<file path="src/rtl/uart_pkg.sv">
// Shared types and helpers for the FPGA<->host UART link.
//   parity_e    : framing parity mode (none / odd / even)
//   rx_state_e  : receive engine states
//   tx_state_e  : transmit engine states
//   IDLE_LVL    : level of an idle serial line
//   parity_of() : parity bit for up to 9 payload bits (zero-extend narrower payloads)
package uart_pkg;

    typedef enum logic [1:0] {
        PAR_NONE = 2'd0,
        PAR_ODD  = 2'd1,
        PAR_EVEN = 2'd2
    } parity_e;

    typedef enum logic [2:0] {
        RX_IDLE,
        RX_START,
        RX_DATA,
        RX_PARITY,
        RX_STOP,
        RX_WAIT_HIGH
    } rx_state_e;

    typedef enum logic [2:0] {
        TX_IDLE,
        TX_START,
        TX_DATA,
        TX_PARITY,
        TX_STOP
    } tx_state_e;

    localparam logic IDLE_LVL = 1'b1;

    // Even parity is the XOR of the payload; odd parity is its inverse.
    function automatic logic parity_of(input logic [8:0] data, input parity_e mode);
        return (mode == PAR_ODD) ? ~(^data) : ^data;
    endfunction

endpackage

</file>
<file path="src/rtl/uart_sync_fifo.sv">
// Single-clock first-word-fall-through FIFO.
//   clk, rst  : clock, asynchronous active-low reset
//   wr_en     : push wr_data (dropped when full unless a pop happens in the same cycle)
//   rd_en     : pop the head (ignored when empty)
//   rd_data   : current head, forced to zero while empty
//   empty/full: occupancy flags
//   level     : number of stored entries, 0..DEPTH
module uart_sync_fifo #(
    parameter int WIDTH = 8,
    parameter int DEPTH = 16
) (
    input  logic                   clk,
    input  logic                   rst,
    input  logic                   wr_en,
    input  logic [WIDTH-1:0]       wr_data,
    input  logic                   rd_en,
    output logic [WIDTH-1:0]       rd_data,
    output logic                   empty,
    output logic                   full,
    output logic [$clog2(DEPTH):0] level
);

    localparam int PTR_W = $clog2(DEPTH);
    localparam int LVL_W = PTR_W + 1;

    logic [WIDTH-1:0] mem [DEPTH];
    logic [PTR_W-1:0] wr_ptr;
    logic [PTR_W-1:0] rd_ptr;
    logic             wr_ok;
    logic             rd_ok;

    assign empty   = (level == '0);
    assign full    = (level == LVL_W'(DEPTH));
    assign rd_ok   = rd_en && !empty;
    // A pop frees the slot in the same cycle, so a full FIFO still accepts a write alongside it.
    assign wr_ok   = wr_en && (!full || rd_en);
    assign rd_data = empty ? '0 : mem[rd_ptr];

    // NOTE: storage has no reset; only pointers and level define validity, so the
    // array stays a plain RAM and its stale contents are never observable.
    always_ff @(posedge clk) begin
        if (wr_ok) begin
            mem[wr_ptr] <= wr_data;
        end
    end

    // NOTE: sequential state uses non-blocking assignments so every register samples
    // pre-edge values regardless of statement order.
    always_ff @(posedge clk or negedge rst) begin
        if (!rst) begin
            wr_ptr <= '0;
            rd_ptr <= '0;
            level  <= '0;
        end else begin
            if (wr_ok) wr_ptr <= wr_ptr + 1'b1;
            if (rd_ok) rd_ptr <= rd_ptr + 1'b1;
            case ({wr_ok, rd_ok})
                2'b10:   level <= level + 1'b1;
                2'b01:   level <= level - 1'b1;
                default: level <= level;
            endcase
        end
    end

endmodule

</file>
<file path="src/rtl/fpga_pc_uart_fifo_interface.sv">
// FPGA<->host UART link with FIFO buffering in both directions.
//   clk, rst        : single clock; asynchronous active-low reset, released synchronously inside
//   rx_d_in         : serial from host (idle high, asynchronous)
//   tx_d_out        : serial to host (idle high, registered)
//   tx_wr_en/data   : push a byte into the TX FIFO; tx_full / tx_level report occupancy
//   tx_busy         : a frame is on the line; tx_done pulses once per completed frame
//   rx_rd_en        : pop the RX FIFO; rx_rd_data is the head (zero while rx_empty)
//   rx_level        : RX FIFO occupancy
//   rx_frame_err    : sticky, stop bit sampled low
//   rx_parity_err   : sticky, parity mismatch
//   rx_overflow     : sticky, received byte lost to a full RX FIFO
//   err_clear       : clears the sticky flags (a same-cycle set wins)
module fpga_pc_uart_fifo_interface
    import uart_pkg::*;
#(
    parameter int CLKS_PER_BIT = 87,
    parameter int DATA_BITS    = 8,
    parameter int PARITY       = 0,
    parameter int STOP_BITS    = 1,
    parameter int FIFO_DEPTH   = 16
) (
    input  logic                        clk,
    input  logic                        rst,
    input  logic                        rx_d_in,
    output logic                        tx_d_out,
    input  logic                        tx_wr_en,
    input  logic [DATA_BITS-1:0]        tx_wr_data,
    output logic                        tx_full,
    output logic [$clog2(FIFO_DEPTH):0] tx_level,
    output logic                        tx_busy,
    output logic                        tx_done,
    input  logic                        rx_rd_en,
    output logic [DATA_BITS-1:0]        rx_rd_data,
    output logic                        rx_empty,
    output logic [$clog2(FIFO_DEPTH):0] rx_level,
    output logic                        rx_frame_err,
    output logic                        rx_parity_err,
    output logic                        rx_overflow,
    input  logic                        err_clear
);

    localparam int                CNT_W      = $clog2(CLKS_PER_BIT);
    localparam int                IDX_W      = $clog2(DATA_BITS);
    localparam logic [CNT_W-1:0]  CNT_LAST   = CNT_W'(CLKS_PER_BIT - 1);
    localparam logic [CNT_W-1:0]  CNT_HALF   = CNT_W'(CLKS_PER_BIT / 2 - 1);
    localparam logic [IDX_W-1:0]  LAST_DATA  = IDX_W'(DATA_BITS - 1);
    localparam logic [IDX_W-1:0]  LAST_STOP  = IDX_W'(STOP_BITS - 1);
    localparam parity_e           PAR_MODE   = parity_e'(PARITY[1:0]);
    localparam bit                HAS_PARITY = (PARITY != 0);

    // Reset asserts immediately but is released on a clock edge.
    logic rst_meta, rst_n_int;
    always_ff @(posedge clk or negedge rst) begin
        if (!rst) {rst_meta, rst_n_int} <= 2'b00;
        else      {rst_meta, rst_n_int} <= {1'b1, rst_meta};
    end

    // ---------------------------------------------------------------- receive
    logic rx_meta, rx_sync;
    always_ff @(posedge clk or negedge rst_n_int) begin
        if (!rst_n_int) begin
            rx_meta <= IDLE_LVL;
            rx_sync <= IDLE_LVL;
        end else begin
            rx_meta <= rx_d_in;
            rx_sync <= rx_meta;
        end
    end

    rx_state_e            rx_state, rx_state_nxt;
    logic [CNT_W-1:0]     rx_cnt;
    logic [IDX_W-1:0]     rx_idx;
    logic [DATA_BITS-1:0] rx_shift;
    logic                 rx_par_ok, rx_push, rx_full;
    logic                 rx_take_bit, rx_take_par, rx_stop_bad, rx_frame_good;
    logic                 rx_half, rx_bit_end;

    assign rx_half    = (rx_cnt == CNT_HALF);
    assign rx_bit_end = (rx_cnt == CNT_LAST);

    // NOTE: every output of this block gets a default first, so no path leaves a
    // signal unassigned and no latch is inferred.
    always_comb begin
        rx_state_nxt  = rx_state;
        rx_take_bit   = 1'b0;
        rx_take_par   = 1'b0;
        rx_stop_bad   = 1'b0;
        rx_frame_good = 1'b0;
        case (rx_state)
            RX_IDLE:   if (rx_sync != IDLE_LVL) rx_state_nxt = RX_START;
            // Mid-start re-check rejects glitches shorter than half a bit.
            RX_START:  if (rx_half) rx_state_nxt = (rx_sync == IDLE_LVL) ? RX_IDLE : RX_DATA;
            RX_DATA:   if (rx_bit_end) begin
                           rx_take_bit = 1'b1;
                           if (rx_idx == LAST_DATA) rx_state_nxt = HAS_PARITY ? RX_PARITY : RX_STOP;
                       end
            RX_PARITY: if (rx_bit_end) begin
                           rx_take_par  = 1'b1;
                           rx_state_nxt = RX_STOP;
                       end
            RX_STOP:   if (rx_bit_end) begin
                           if (rx_sync != IDLE_LVL) begin
                               rx_stop_bad  = 1'b1;
                               rx_state_nxt = RX_WAIT_HIGH;
                           end else if (rx_idx == LAST_STOP) begin
                               rx_frame_good = 1'b1;
                               rx_state_nxt  = RX_IDLE;
                           end
                       end
            RX_WAIT_HIGH: if (rx_sync == IDLE_LVL) rx_state_nxt = RX_IDLE;
            default:   rx_state_nxt = RX_IDLE;
        endcase
    end

    always_ff @(posedge clk or negedge rst_n_int) begin
        if (!rst_n_int) begin
            rx_state      <= RX_IDLE;
            rx_cnt        <= '0;
            rx_idx        <= '0;
            rx_shift      <= '0;
            rx_par_ok     <= 1'b1;
            rx_push       <= 1'b0;
            rx_frame_err  <= 1'b0;
            rx_parity_err <= 1'b0;
            rx_overflow   <= 1'b0;
        end else begin
            rx_state <= rx_state_nxt;
            rx_push  <= rx_frame_good && rx_par_ok;
            if (rx_state == RX_IDLE || rx_state == RX_WAIT_HIGH ||
                rx_state_nxt != rx_state || rx_bit_end)
                rx_cnt <= '0;
            else
                rx_cnt <= rx_cnt + 1'b1;
            if (rx_state_nxt != rx_state) rx_idx <= '0;
            else if (rx_bit_end)          rx_idx <= rx_idx + 1'b1;
            if (rx_take_bit) rx_shift <= {rx_sync, rx_shift[DATA_BITS-1:1]};
            if (rx_state == RX_IDLE) rx_par_ok <= 1'b1;
            else if (rx_take_par)    rx_par_ok <= (rx_sync == parity_of(9'(rx_shift), PAR_MODE));
            // A stop error ends the frame before the parity verdict, so it takes precedence.
            rx_frame_err  <= rx_stop_bad | (rx_frame_err & ~err_clear);
            rx_parity_err <= (rx_frame_good & ~rx_par_ok) | (rx_parity_err & ~err_clear);
            rx_overflow   <= (rx_push & rx_full & ~rx_rd_en) | (rx_overflow & ~err_clear);
        end
    end

    uart_sync_fifo #(.WIDTH(DATA_BITS), .DEPTH(FIFO_DEPTH)) u_rx_fifo (
        .clk     (clk),
        .rst     (rst_n_int),
        .wr_en   (rx_push),
        .wr_data (rx_shift),
        .rd_en   (rx_rd_en),
        .rd_data (rx_rd_data),
        .empty   (rx_empty),
        .full    (rx_full),
        .level   (rx_level)
    );

    // --------------------------------------------------------------- transmit
    tx_state_e            tx_state, tx_state_nxt;
    logic [CNT_W-1:0]     tx_cnt;
    logic [IDX_W-1:0]     tx_idx, tx_idx_nxt;
    logic [DATA_BITS-1:0] tx_data, tx_rd_data;
    logic                 tx_empty, tx_pop, tx_done_nxt, tx_line_nxt, tx_bit_end;

    assign tx_bit_end = (tx_cnt == CNT_LAST);

    always_comb begin
        tx_state_nxt = tx_state;
        tx_pop       = 1'b0;
        tx_done_nxt  = 1'b0;
        case (tx_state)
            TX_IDLE:   if (!tx_empty) begin
                           tx_pop       = 1'b1;
                           tx_state_nxt = TX_START;
                       end
            TX_START:  if (tx_bit_end) tx_state_nxt = TX_DATA;
            TX_DATA:   if (tx_bit_end && tx_idx == LAST_DATA)
                           tx_state_nxt = HAS_PARITY ? TX_PARITY : TX_STOP;
            TX_PARITY: if (tx_bit_end) tx_state_nxt = TX_STOP;
            TX_STOP:   if (tx_bit_end && tx_idx == LAST_STOP) begin
                           tx_done_nxt = 1'b1;
                           // Chain straight into the next start bit when more data is queued.
                           if (!tx_empty) begin
                               tx_pop       = 1'b1;
                               tx_state_nxt = TX_START;
                           end else begin
                               tx_state_nxt = TX_IDLE;
                           end
                       end
            default:   tx_state_nxt = TX_IDLE;
        endcase

        if (tx_state_nxt != tx_state) tx_idx_nxt = '0;
        else if (tx_bit_end)          tx_idx_nxt = tx_idx + 1'b1;
        else                          tx_idx_nxt = tx_idx;

        // The line level is registered from the next state so tx_d_out never glitches.
        case (tx_state_nxt)
            TX_START:  tx_line_nxt = 1'b0;
            TX_DATA:   tx_line_nxt = tx_data[tx_idx_nxt];
            TX_PARITY: tx_line_nxt = parity_of(9'(tx_data), PAR_MODE);
            default:   tx_line_nxt = IDLE_LVL;
        endcase
    end

    always_ff @(posedge clk or negedge rst_n_int) begin
        if (!rst_n_int) begin
            tx_state <= TX_IDLE;
            tx_cnt   <= '0;
            tx_idx   <= '0;
            tx_data  <= '0;
            tx_d_out <= IDLE_LVL;
            tx_busy  <= 1'b0;
            tx_done  <= 1'b0;
        end else begin
            tx_state <= tx_state_nxt;
            tx_idx   <= tx_idx_nxt;
            tx_cnt   <= (tx_state == TX_IDLE || tx_bit_end) ? '0 : tx_cnt + 1'b1;
            if (tx_pop) tx_data <= tx_rd_data;
            tx_d_out <= tx_line_nxt;
            tx_busy  <= (tx_state_nxt != TX_IDLE);
            tx_done  <= tx_done_nxt;
        end
    end

    uart_sync_fifo #(.WIDTH(DATA_BITS), .DEPTH(FIFO_DEPTH)) u_tx_fifo (
        .clk     (clk),
        .rst     (rst_n_int),
        .wr_en   (tx_wr_en),
        .wr_data (tx_wr_data),
        .rd_en   (tx_pop),
        .rd_data (tx_rd_data),
        .empty   (tx_empty),
        .full    (tx_full),
        .level   (tx_level)
    );

endmodule

</file>
<file path="config.mk">
export PLATFORM = asap7
export DESIGN_NAME = fpga_pc_uart_fifo_interface
export DESIGN_NICKNAME = d
export VERILOG_FILES = /design/src/rtl/uart_pkg.sv /design/src/rtl/uart_sync_fifo.sv /design/src/rtl/fpga_pc_uart_fifo_interface.sv
export SDC_FILE = /design/constraint.sdc
export NUM_CORES = 1
export LEC_CHECK = 0
export ABC_CLOCK_PERIOD_IN_PS = 549
export BUFFER_PORTS_ARGS = -buffer_cell BUFx2_ASAP7_75t_R
export CORE_AREA = 2 2 23.3 23.5
export CORNER = TC
export CTS_BUF_LIST = BUFx8_ASAP7_75t_R
export CTS_CLUSTER_SIZE = 14
export DETAILED_ROUTE_END_ITERATION = 6
export DIE_AREA = 0 0 25.3 25.5
export PLACE_DENSITY = 0.73
export SLEW_MARGIN = 20
export SYNTH_ARGS = -nofsm -noshare
export SYNTH_HDL_FRONTEND = slang
export SYNTH_SLANG_ARGS = --single-unit
</file>
<file path="constraint.sdc">
# times in ps, capacitances in fF
create_clock -name clk -period 549 [get_ports clk]
set_input_delay 82.35 -clock clk [delete_from_list [all_inputs] [get_ports clk]]
set_output_delay 82.35 -clock clk [all_outputs]
set_load 1 [all_outputs]
</file>
; Word level (Yosys, flattened, before mapping)
; Memories as Yosys holds them, arrays and structs flattened. A register that Yosys moved wholly into a read port is not among the register bits.
; Cells that the tools add are included.
[word_totals]
ff_bits = 72
ram_bits = 256
in_bits = 14
out_inout_bits = 26
elab_cells = 160
memories = 2
[memory_table]
columns = name, depth, word_bits, read_ports, rd_clocked_by_memory_dff, write_ports, line
row1 = u_rx_fifo.mem, 16, 8, 1, 0, 1, uart_sync_fifo.sv:26  ; logic [WIDTH-1:0] mem [DEPTH];
row2 = u_tx_fifo.mem, 16, 8, 1, 1, 1, uart_sync_fifo.sv:26
[op_classes]
n_addsub = 12
magnitude_cmp = 1
eq_ne = 26
n_mux = 51
bitwise_logic = 12
n_reduce_logical = 31
[op_table]
columns = cell, count
row1 = $mux 3, 18
row2 = $mux 1, 22
row3 = $pmux 5 s2, 2
row4 = $eq 3x2->1 const B, 6
row5 = $pmux 3 s6, 1
row6 = $reduce_xor 9->1, 2
row7 = $add 4x1->4 const B, 4
row8 = $eq 3x3->1 const B, 5
row9 = $pmux 3 s5, 1
row10 = $add 7x1->7 const B, 2
row11 = $eq 7x7->1 const B, 2
row12 = $mux 7, 2
row13 = $logic_not 3->1, 4
row14 = $add 5x1->5 const B, 2
row15 = $eq 5x5->1 const B, 2
row16 = $logic_not 5->1, 2
row17 = $sub 5x1->5 const B, 2
row18 = $eq 3x1->1 const B, 3
row19 = $mux 8, 1
row20 = $reduce_bool 2->1, 4
row21 = $eq 7x6->1 const B, 1
row22 = $logic_and 1x1->1, 7
row23 = $add 3x1->3 const B, 2
row24 = $and 1x1->1, 6
row25 = 14 further kinds, 30

; Longest topological paths before layout
; Gate-level depths: netlist (run 1).
[depth]
depth_word = 9
mapped_depth = 11
depth_no_buf = 11

; Cells and area by module
; A second synthesis (run 1) with hierarchy kept.
[unflattened]
cells_unflattened = 1809
hier_area_um2 = 243.894
[modules_own_cells]
columns = mod, n_inst, cells_each, area_each_um2, seq_area_each_um2
row1 = uart_sync_fifo (u_rx_fifo), 1, 742, 99.188, 42.253
row2 = uart_sync_fifo (u_tx_fifo), 1, 743, 99.188, 42.253
row3 = fpga_pc_uart_fifo_interface, 1, 324, 45.519, 20.470

; Worst setup path before layout (run 1)
; No wires, ideal clock.
[synth_timing]
path_kind = register to register
startpoint = register tx_cnt[5]
endpoint = register u_tx_fifo.level[3]
setup_ps = 18.9
t_arrival_ps = 394.4
t_required_ps = 530.1
setup_slack_ps = 135.6
path_stages_with_launch = 12
n_path_buf = 0
synth_period_minus_slack_ps = 413.4
cell_sequence = DFFASRHQNx1 -> AND2x4 -> AND5x2 -> AO21x2 -> AND2x4 -> NAND2x1 -> INVx1 -> FAx1 -> FAx1 -> AND3x1 -> AO21x1 -> XNOR2x2
[synth_via]
elab_chain_cells = 8
word_cells_on_any_way = 11
cone_classes = 3 x eq/ne / 3 x mux / 5 x reduce/logical
[synth_lines]
columns = element, line
row1 = "start, declared", fpga_pc_uart_fifo_interface.sv:160  ; logic [CNT_W-1:0] tx_cnt;
row2 = "start signal, assigned", fpga_pc_uart_fifo_interface.sv:218  ; tx_cnt <= (tx_state == TX_IDLE || tx_bit_end) ? '0 : tx_cnt + 1'b1;
row3 = $eq 7x7->1 *, fpga_pc_uart_fifo_interface.sv:165  ; assign tx_bit_end = (tx_cnt == CNT_LAST);
row4 = $logic_and 1x1->1 *, fpga_pc_uart_fifo_interface.sv:180  ; TX_STOP: if (tx_bit_end && tx_idx == LAST_STOP) begin
row5 = $mux 1 *, fpga_pc_uart_fifo_interface.sv:180
row6 = $pmux 1 s2 *, fpga_pc_uart_fifo_interface.sv:171  ; case (tx_state)
row7 = $logic_or 1x1->1, uart_sync_fifo.sv:36  ; assign wr_ok = wr_en && (!full || rd_en);
row8 = $logic_and 1x1->1, uart_sync_fifo.sv:36
row9 = $eq 2x1->1 or $eq 2x2->1 (tied branches), uart_sync_fifo.sv:57  ; case ({wr_ok, rd_ok})
row10 = $pmux 5 s2 or $reduce_bool 2->1 (tied branches), -
row11 = "end signal, assigned", uart_sync_fifo.sv:58  ; 2'b10: level <= level + 1'b1;
row12 = "end signal, assigned", uart_sync_fifo.sv:59  ; 2'b01: level <= level - 1'b1;
row13 = "end signal, assigned", uart_sync_fifo.sv:60  ; default: level <= level;
row14 = "end, declared", uart_sync_fifo.sv:20  ; output logic [$clog2(DEPTH):0] level
; Mark *: on every way between the ends. The rest lies on a longest branch, timed or not.
; A chain may end at the register's enable or synchronous reset.

; Worst setup path in the final report (run 1)
[layout_timing]
startpoint = register u_rx_fifo.rd_ptr[0]
endpoint = output port rx_rd_data[7]
[layout_via]
elab_chain_cells = 2
[layout_lines]
columns = element, line
row1 = "start, declared", uart_sync_fifo.sv:28  ; logic [PTR_W-1:0] rd_ptr;
row2 = "start signal, assigned", uart_sync_fifo.sv:56  ; if (rd_ok) rd_ptr <= rd_ptr + 1'b1;
row3 = $mem_v2 16x8, -
row4 = $mux 8, uart_sync_fifo.sv:37  ; assign rd_data = empty ? '0 : mem[rd_ptr];
row5 = "end, declared", fpga_pc_uart_fifo_interface.sv:33  ; output logic [DATA_BITS-1:0] rx_rd_data,
; Every way passes these cells.

==> metrics.md, run 1 <==
| Metric | Value |
|---|---|
| Crit Path Category | `reg2out` |
| Share of layout cells above drive strength 1 | `30.90%` |
| Die height | `25.50 µm` |
| Worst slew pin tran | `237.8 ps` |
| Pwr dens | `9769 nW/µm²` |
| H-tree levels | `2` |
| Residual DRC | `0` |
| Starting density of the core | `54.28%` |
| Max Fanout on Critical Path | `44` |
| Io pins | `40` |
| N_diodes | `0` |
| Hold WS | `15.53 ps` |
| Routed vias/inst | `7.601` |
| Global-route wire length before repair | `7432 µm` |
| Area of the multi-input gates | `122.3 µm²` |
| Die ar. | `645.2 µm²` |
| Relative slew slack | `25.70%` |
| Yosys reg bits | `336` |
| Post-layout instance area | `257.2 µm²` |
| Static Leak | `231.7 nW` |
| Detailed-route wire length per cell | `2.253 µm` |
| Dpl hpwl | `3104 µm` |
| Crit path largest cell delay | `64 ps` |
| Peak Freq | `1898 MHz` |
| Crit. End Element | `output pin` |
| DRT Pass-1 Iters | `5` |
| Total negative slack | `0 ps` |
| Cell Area, Synth | `245.7 µm²` |
| CP top delay family | `buffers and inverters` |
| DR iter-0 viols | `408` |
| Max-cap violation count | `0` |
| Most frequent cells in the layout | `256 x DFFHQNx1, 242 x NAND2x1, 206 x OA21x2, 146 x INVx1, 141 x AND3x1` |
| CTS Sinks | `336` |
| Clock slew at reported path FFs | `16 ps` |
| Routability cong. | `0.5810` |
| Critical path arrival | `444 ps` |
| Antenna viol nets, final | `0` |
| Hold Fails Final Rpt | `0` |
| Setup violators final | `0` |
| FF+latch area | `105.0 µm²` |
| Layout filler cell count | `2,320` |
| Seq/Total Area, Yosys | `42.73%` |
| Startpoint Class | `flip-flop` |
| Synth warn | `1` |
| Hold Path Class | `in2reg` |
| Post-synth ARST share | `23.81%` |
| Max Slew Vio Count | `0` |
| Area after DPL | `246.2 µm²` |
| Yosys cell types | `40` |
| Tmin final | `526.8 ps` |
| Status | `finished, final reports clean` |
| Clk Latency, worst-skew pair | `86 ps` |
| Clock buffer depth | `3` |
| Most common cell after layout, fill and taps aside | `DFFHQNx1` |
| Root buf cell | `BUFx8` |
| Total Routing Usage GR | `8.625%` |
| Via count | `15,770` |
| Inserted Clock Buffers | `43` |
| Max VDD drop | `4.714 mV` |
| Placeable Area | `452.7 µm²` |
| Critical-path cell list | `BUFx3, INVx1, BUFx3, AO21x1, OR2x2, OA211x2, OR3x1, INVx1, OA21x2, BUFx2` |
| Final Skew | `6.837 ps` |
| Synth Flop Type | `DFFHQNx1` |
| IO Port Bufs | `39` |
| P&R area growth vs syn | `4.700%` |
| Fin cells | `2,074` |
| Post-Route WL | `4673 µm` |
| Post-CTS Resized | `0` |
| Final period util | `95.96%` |
| Unrepaired setup endpoints after global routing | `no` |
| # rows | `79` |
| Largest net degree at the start of global routing | `98` |
| Die W | `25.30 µm` |
| CTS tree | `done` |
| Vias in the first global route | `14,520` |
| Cells after DPL | `1,995` |
| Hold buffers post-CTS | `3` |
| Global route overflow | `0` |
| Nets | `1,903` |
| Worst Path Buf+Inv | `5` |
| Syn avg cell area | `0.1334 µm²` |
| Worst path required time | `467 ps` |
| Post-CTS Setup Inserts | `0` |
| Slowest stage cell, crit path | `DFFASRHQNx1` |
| Syn Inst Count | `1,842` |
-- report_power, final --
| part | internal [mW] | total, mW | switching (mW) |
|---|---|---|---|
| Clock | 0.347 | 0.616 | 0.269 |
| Combinational | 0.449 | 0.803 | 0.354 |
| Sequential | 0.962 | 1.09 | 0.131 |
| Total | 1.76 | 2.51 | 0.754 |
-- registers in the layout, summed over array words and instances, names as in the netlist, 3 cells and up --
| signal | cells |
|---|---|
| u_tx_fifo.wr_ptr | 4 |
| rx_state | 3 |
| rx_cnt | 7 |
| tx_idx | 3 |
| u_rx_fifo.wr_ptr | 4 |
| tx_state | 3 |
| u_rx_fifo.mem | 128 |
| tx_cnt | 7 |
| u_tx_fifo.level | 5 |
| u_tx_fifo.mem | 128 |
| tx_data | 8 |
| rx_shift | 8 |
| u_rx_fifo.level | 5 |
| rx_idx | 3 |
| u_tx_fifo.rd_ptr | 4 |
| u_rx_fifo.rd_ptr | 4 |
-- metal layers --
layer,GRT usage (%),vias up,wire length [µm]
M1,-,6179,-
M2,20.40,8767,1830
M3,18.14,727,2367
M4,1.661,92,380
M5,1.594,0,94
M6,0,0,0
M7,0,-,0
-- cells by family after synthesis --
| group | Yosys count | share of synthesized area (%) |
|---|---|---|
| and+or+nand+nor | 634 | 22.93 |
| AOI/OAI and AO/OA | 543 | 23.63 |
| buffers and inverters | 280 | 7.489 |
| adders and majority gates | 4 | 0.3323 |
| DFF | 336 | 42.73 |
| other | 1 | 0.01780 |
| xor gates and xnor gates | 44 | 2.872 |
-- worst register-to-register path, stage delays in order, from the launching register on --
cell         delay, ps
DFFASRHQNx1         80
AND2x4              33
AND5x2              38
AO21x2              41
AND2x4              32
NAND2x1             22
INVx1               24
FAx1                42
FAx1                35
AND3x1              24
AO21x1              23
XNOR2x2             28
-- through the flow --
step	power [mW]	utilization, %	setup slack, ps
2_1_floorplan	1.835	-	135.6
3_3_place_gp	1.907	54.29	117.8
3_5_place_dp	1.914	54.38	110.4
4_1_cts	2.519	56.83	20.24
5_1_grt	2.594	56.83	3.959
6_report	2.513	56.83	22.18
-- area by class of cell --
type | instances | share of cell area [%]
Tap cell | 158 | 1.791
Sequential cell | 336 | 40.81
Clock buffer | 55 | 3.741
Timing Repair Buffer | 60 | 1.916
Inverter | 138 | 2.358
Multi-Input combinational cell | 1225 | 47.53
Clock inverter | 21 | 0.4761
Tie cell | 81 | 1.377
-- synthesized netlist by cell type, types with 66 or more instances --
| cell | n | area, µm² |
|---|---|---|
| AND3x1 | 141 | 12.33 |
| OA211x2 | 67 | 7.815 |
| AND2x2 | 122 | 10.67 |
| INVx1 | 137 | 5.992 |
| DFFASRHQNx1 | 80 | 30.33 |
| OA21x2 | 206 | 21.02 |
| BUFx2 | 111 | 8.092 |
| AO21x1 | 101 | 8.835 |
| DFFHQNx1 | 256 | 74.65 |
| OR3x1 | 66 | 5.774 |
| AOI21x1 | 121 | 14.11 |
| NAND2x1 | 242 | 21.17 |
-- worst paths after layout --
kind,from,slack (ps),depth (start not counted),endpoint
worst max-delay path,u_rx_fifo.rd_ptr[0],22,10,rx_rd_data[7]
worst min-delay path,rx_d_in,16,2,rx_meta
worst max register to register,tx_cnt[5],108,11,u_tx_fifo.level[3]
worst min register to register,rx_meta,46,1,rx_sync
max in group asynchronous,rst_n_int,326,2,tx_cnt[4]
min in group asynchronous,rst,17,3,rst_meta
No activity file was read; power rests on OpenSTA's default activity.
==> inputs of run 2 (changes only) <==
REMOVE_ABC_BUFFERS = 1   (was unset)
==> metrics.md, run 2 (synthesis results as in run 1) <==
| Metric | Value |
|---|---|
| Max Fanout on Critical Path | `86 (+95%)` |
| Placeable Area | `452.7 µm² (unchanged)` |
| Routed vias/inst | `7.778 (+2.3%)` |
| Hold Startpoint | `rx_d_in` |
| Crit Path Category | `reg2out` |
| Nets | `1,908 (+0.26%)` |
| CTS tree | `done` |
| R2r startpoint | `tx_cnt[5]` |
| Crit path largest cell delay | `71 ps (+7 ps)` |
| Hold Fails Final Rpt | `0 (unchanged)` |
| Max VDD drop | `7.995 mV (+70%)` |
| Most common cell after layout, fill and taps aside | `DFFHQNx1` |
| Reg2Reg Setup Slack | `108 ps (about the same)` |
| Worst slew pin tran | `234.2 ps (-3.617 ps)` |
| Die ar. | `645.2 µm² (unchanged)` |
| Via count | `16,190 (+2.7%)` |
| Vias in the first global route | `14,440 (-0.51%)` |
| Worst Path Buf+Inv | `2 (-3)` |
| IO Port Bufs | `39 (unchanged)` |
| Crit. End Element | `output pin` |
| Most frequent cells in the layout | `256 x DFFHQNx1, 242 x NAND2x1, 206 x OA21x2, 155 x INVx1, 141 x AND3x1` |
| Die height | `25.50 µm (unchanged)` |
| Static Leak | `232.5 nW (+0.32%)` |
| Final period util | `95.40% (-0.56 points)` |
| Critical-path cell list | `BUFx6f, OA211x2, OR3x1, OA211x2, OA21x2, BUFx2` |
| Slowest stage cell, crit path | `OA211x2` |
| Most used cell, CP | `OA211x2` |
| Tmin final | `523.7 ps (-3.083 ps)` |
| Worst path required time | `467 ps (about the same)` |
| Routability cong. | `0.5469 (-5.9%)` |
| Largest net degree at the start of global routing | `98 (unchanged)` |
| # rows | `79 (unchanged)` |
| P_int | `1.731 mW (-1.6%)` |
| Total Routing Usage GR | `8.598% (-0.027 points)` |
| H-tree levels | `2 (unchanged)` |
| Global-route wire length before repair | `7427 µm (about the same)` |
| Setup violators final | `0 (unchanged)` |
| Hold WS | `15.41 ps (-0.1173 ps)` |
| Reg2reg path depth | `11 (unchanged)` |
| Unrepaired setup endpoints after global routing | `no` |
| Layout filler cell count | `2,304 (-0.69%)` |
| Comb power frac | `32.4% (+0.4 points)` |
| Starting density of the core | `54.28% (unchanged)` |
| Max-cap violation count | `0 (unchanged)` |
| Hold Path Class | `in2reg` |
| R2R Path End | `u_tx_fifo.level[3]` |
| Final Skew | `7.320 ps (+0.4826 ps)` |
| DR iter-0 viols | `425 (+4.2%)` |
| Setup ws final | `25.26 ps (+3.083 ps)` |
| Hold Path Cell Cnt | `2 (unchanged)` |
| Pwr dens | `9663 nW/µm² (-1.1%)` |
| Relative slew slack | `26.83% (+1.1 points)` |
| Post-CTS Resized | `0 (unchanged)` |
| Die W | `25.30 µm (unchanged)` |
| DRT Pass-1 Iters | `4 (-1)` |
| Regs by FF count | `u_rx_fifo.mem: 128 flops, u_tx_fifo.mem: 128 flops` |
| Reg power frac | `43.9% (+0.4 points)` |
| Critical path depth | `6 (-4)` |
| Max Slew Vio Count | `0 (unchanged)` |
| CTS Sinks | `336 (unchanged)` |
| Residual DRC | `0 (unchanged)` |
| Global route overflow | `0 (unchanged)` |
| Post-Route WL | `4711 µm (+0.81%)` |
| Dpl hpwl | `3043 µm (-2.0%)` |
| Io pins | `40 (unchanged)` |
| Startpoint Class | `flip-flop` |
| Root buf cell | `BUFx8` |
| CP top delay family | `compound AO/OA/AOI/OAI gates` |
| Cells after DPL | `1,998 (+0.15%)` |
| Status | `finished, final reports clean` |
| Clock network power share | `23.6% (-0.9 points)` |
| Detailed-route wire length per cell | `2.263 µm (+0.43%)` |
| Pre-CTS WS | `111.9 ps (+1.483 ps)` |
| Clk Latency, worst-skew pair | `87 ps (about the same)` |
| P&R area growth vs syn | `4.824%` |
| Clock buffer depth | `3 (unchanged)` |
| Switching share of total power | `30.45% (+0.45 points)` |
| Share of layout cells above drive strength 1 | `30.72% (-0.18 points)` |
| Hold endpoint | `rx_meta` |
| Critical path arrival | `441 ps (-3 ps)` |
| Clock slew at reported path FFs | `15 ps (about the same)` |
| N_diodes | `0 (unchanged)` |
| Peak Freq | `1909 MHz (+0.59%)` |
| Antenna viol nets, final | `0 (unchanged)` |
| Inserted Clock Buffers | `42 (-2.3%)` |
| Net Switching | `0.7578 mW (+0.54%)` |
| Fin cells | `2,082 (+0.39%)` |
## run 2: changes by cell type in the layout (fill, tap and decap cells not counted), moves of 2 or more
cell    change
INVx1       +9
BUFx3       +3
INVx3       -2
BUFx8       -5
INVx4       -3
BUFx6f      +3
## run 2: layout make-up
class,instances,area (µm²),share of cell area (%)
Multi-Input combinational cell,1225,122.3,47.48
Timing Repair Buffer,66,5.628,2.185
Tie cell,81,3.543,1.376
Sequential cell,336,105.0,40.76
Tap cell,158,4.607,1.789
Clock buffer,50,8.748,3.397
Clock inverter,28,1.706,0.6624
Inverter,138,6.065,2.355
## run 2: timing repair
| item | 4_1_cts | 5_1_grt |
|---|---|---|
| endpoints found under the hold margin | 3 | 0 |
| hold buffers | 3 | 0 |
| setup buffers | 0 | 0 |
## run 2: power by group through the flow
stage / Sequential, mW / Combinational, mW / Clock [mW]
5_1_grt: 1.10 / 0.848 / 0.617
4_1_cts: 1.09 / 0.809 / 0.592
6_report: 1.09 / 0.808 / 0.588
3_3_place_gp: 1.11 / 0.798 / 0
3_5_place_dp: 1.11 / 0.805 / 0
2_1_floorplan: 1.14 / 0.645 / 0
## run 2: metrics by stage
stage	cell area, µm²	setup TNS, ps	util (%)	total power, mW
2_1_floorplan	236.8	-3805	-	1.783
3_3_place_gp	246.0	0	54.34	1.910
3_5_place_dp	246.4	0	54.44	1.919
4_1_cts	257.1	0	56.80	2.495
5_1_grt	257.5	0	56.89	2.568
6_report	257.5	0	56.89	2.489
## run 2: worst max path at each step
stage	from	endpoint	slack (ps)
after global routing	u_rx_fifo.rd_ptr[0]	rx_rd_data[0]	26
after global placement	tx_cnt[5]	u_tx_fifo.level[3]	121
after CTS	u_rx_fifo.rd_ptr[0]	rx_rd_data[0]	40
after detailed placement	tx_cnt[5]	u_tx_fifo.level[3]	112
final	u_rx_fifo.rd_ptr[0]	rx_rd_data[6]	25
after floorplan	u_rx_fifo.rd_ptr[0]	rx_rd_data[0]	-223
## run 2: layer usage
metal | track usage, % | vias up | wire length [µm]
M7 | 0 | - | 0
M3 | 16.51 | 864 | 2194
M1 | - | 6192 | -
M6 | 0 | 0 | 0
M2 | 22.03 | 9057 | 1958
M5 | 1.612 | 0 | 92
M4 | 1.845 | 81 | 466
## run 2: worst register-to-register path: stages (launching register included)
cell         delay (ps)
DFFASRHQNx1          80
AND2x4               33
AND5x2               38
AO21x2               40
AND2x4               30
NAND2x1              23
INVx1                24
FAx1                 44
FAx1                 36
AND3x1               24
AO21x1               23
XNOR2x2              29
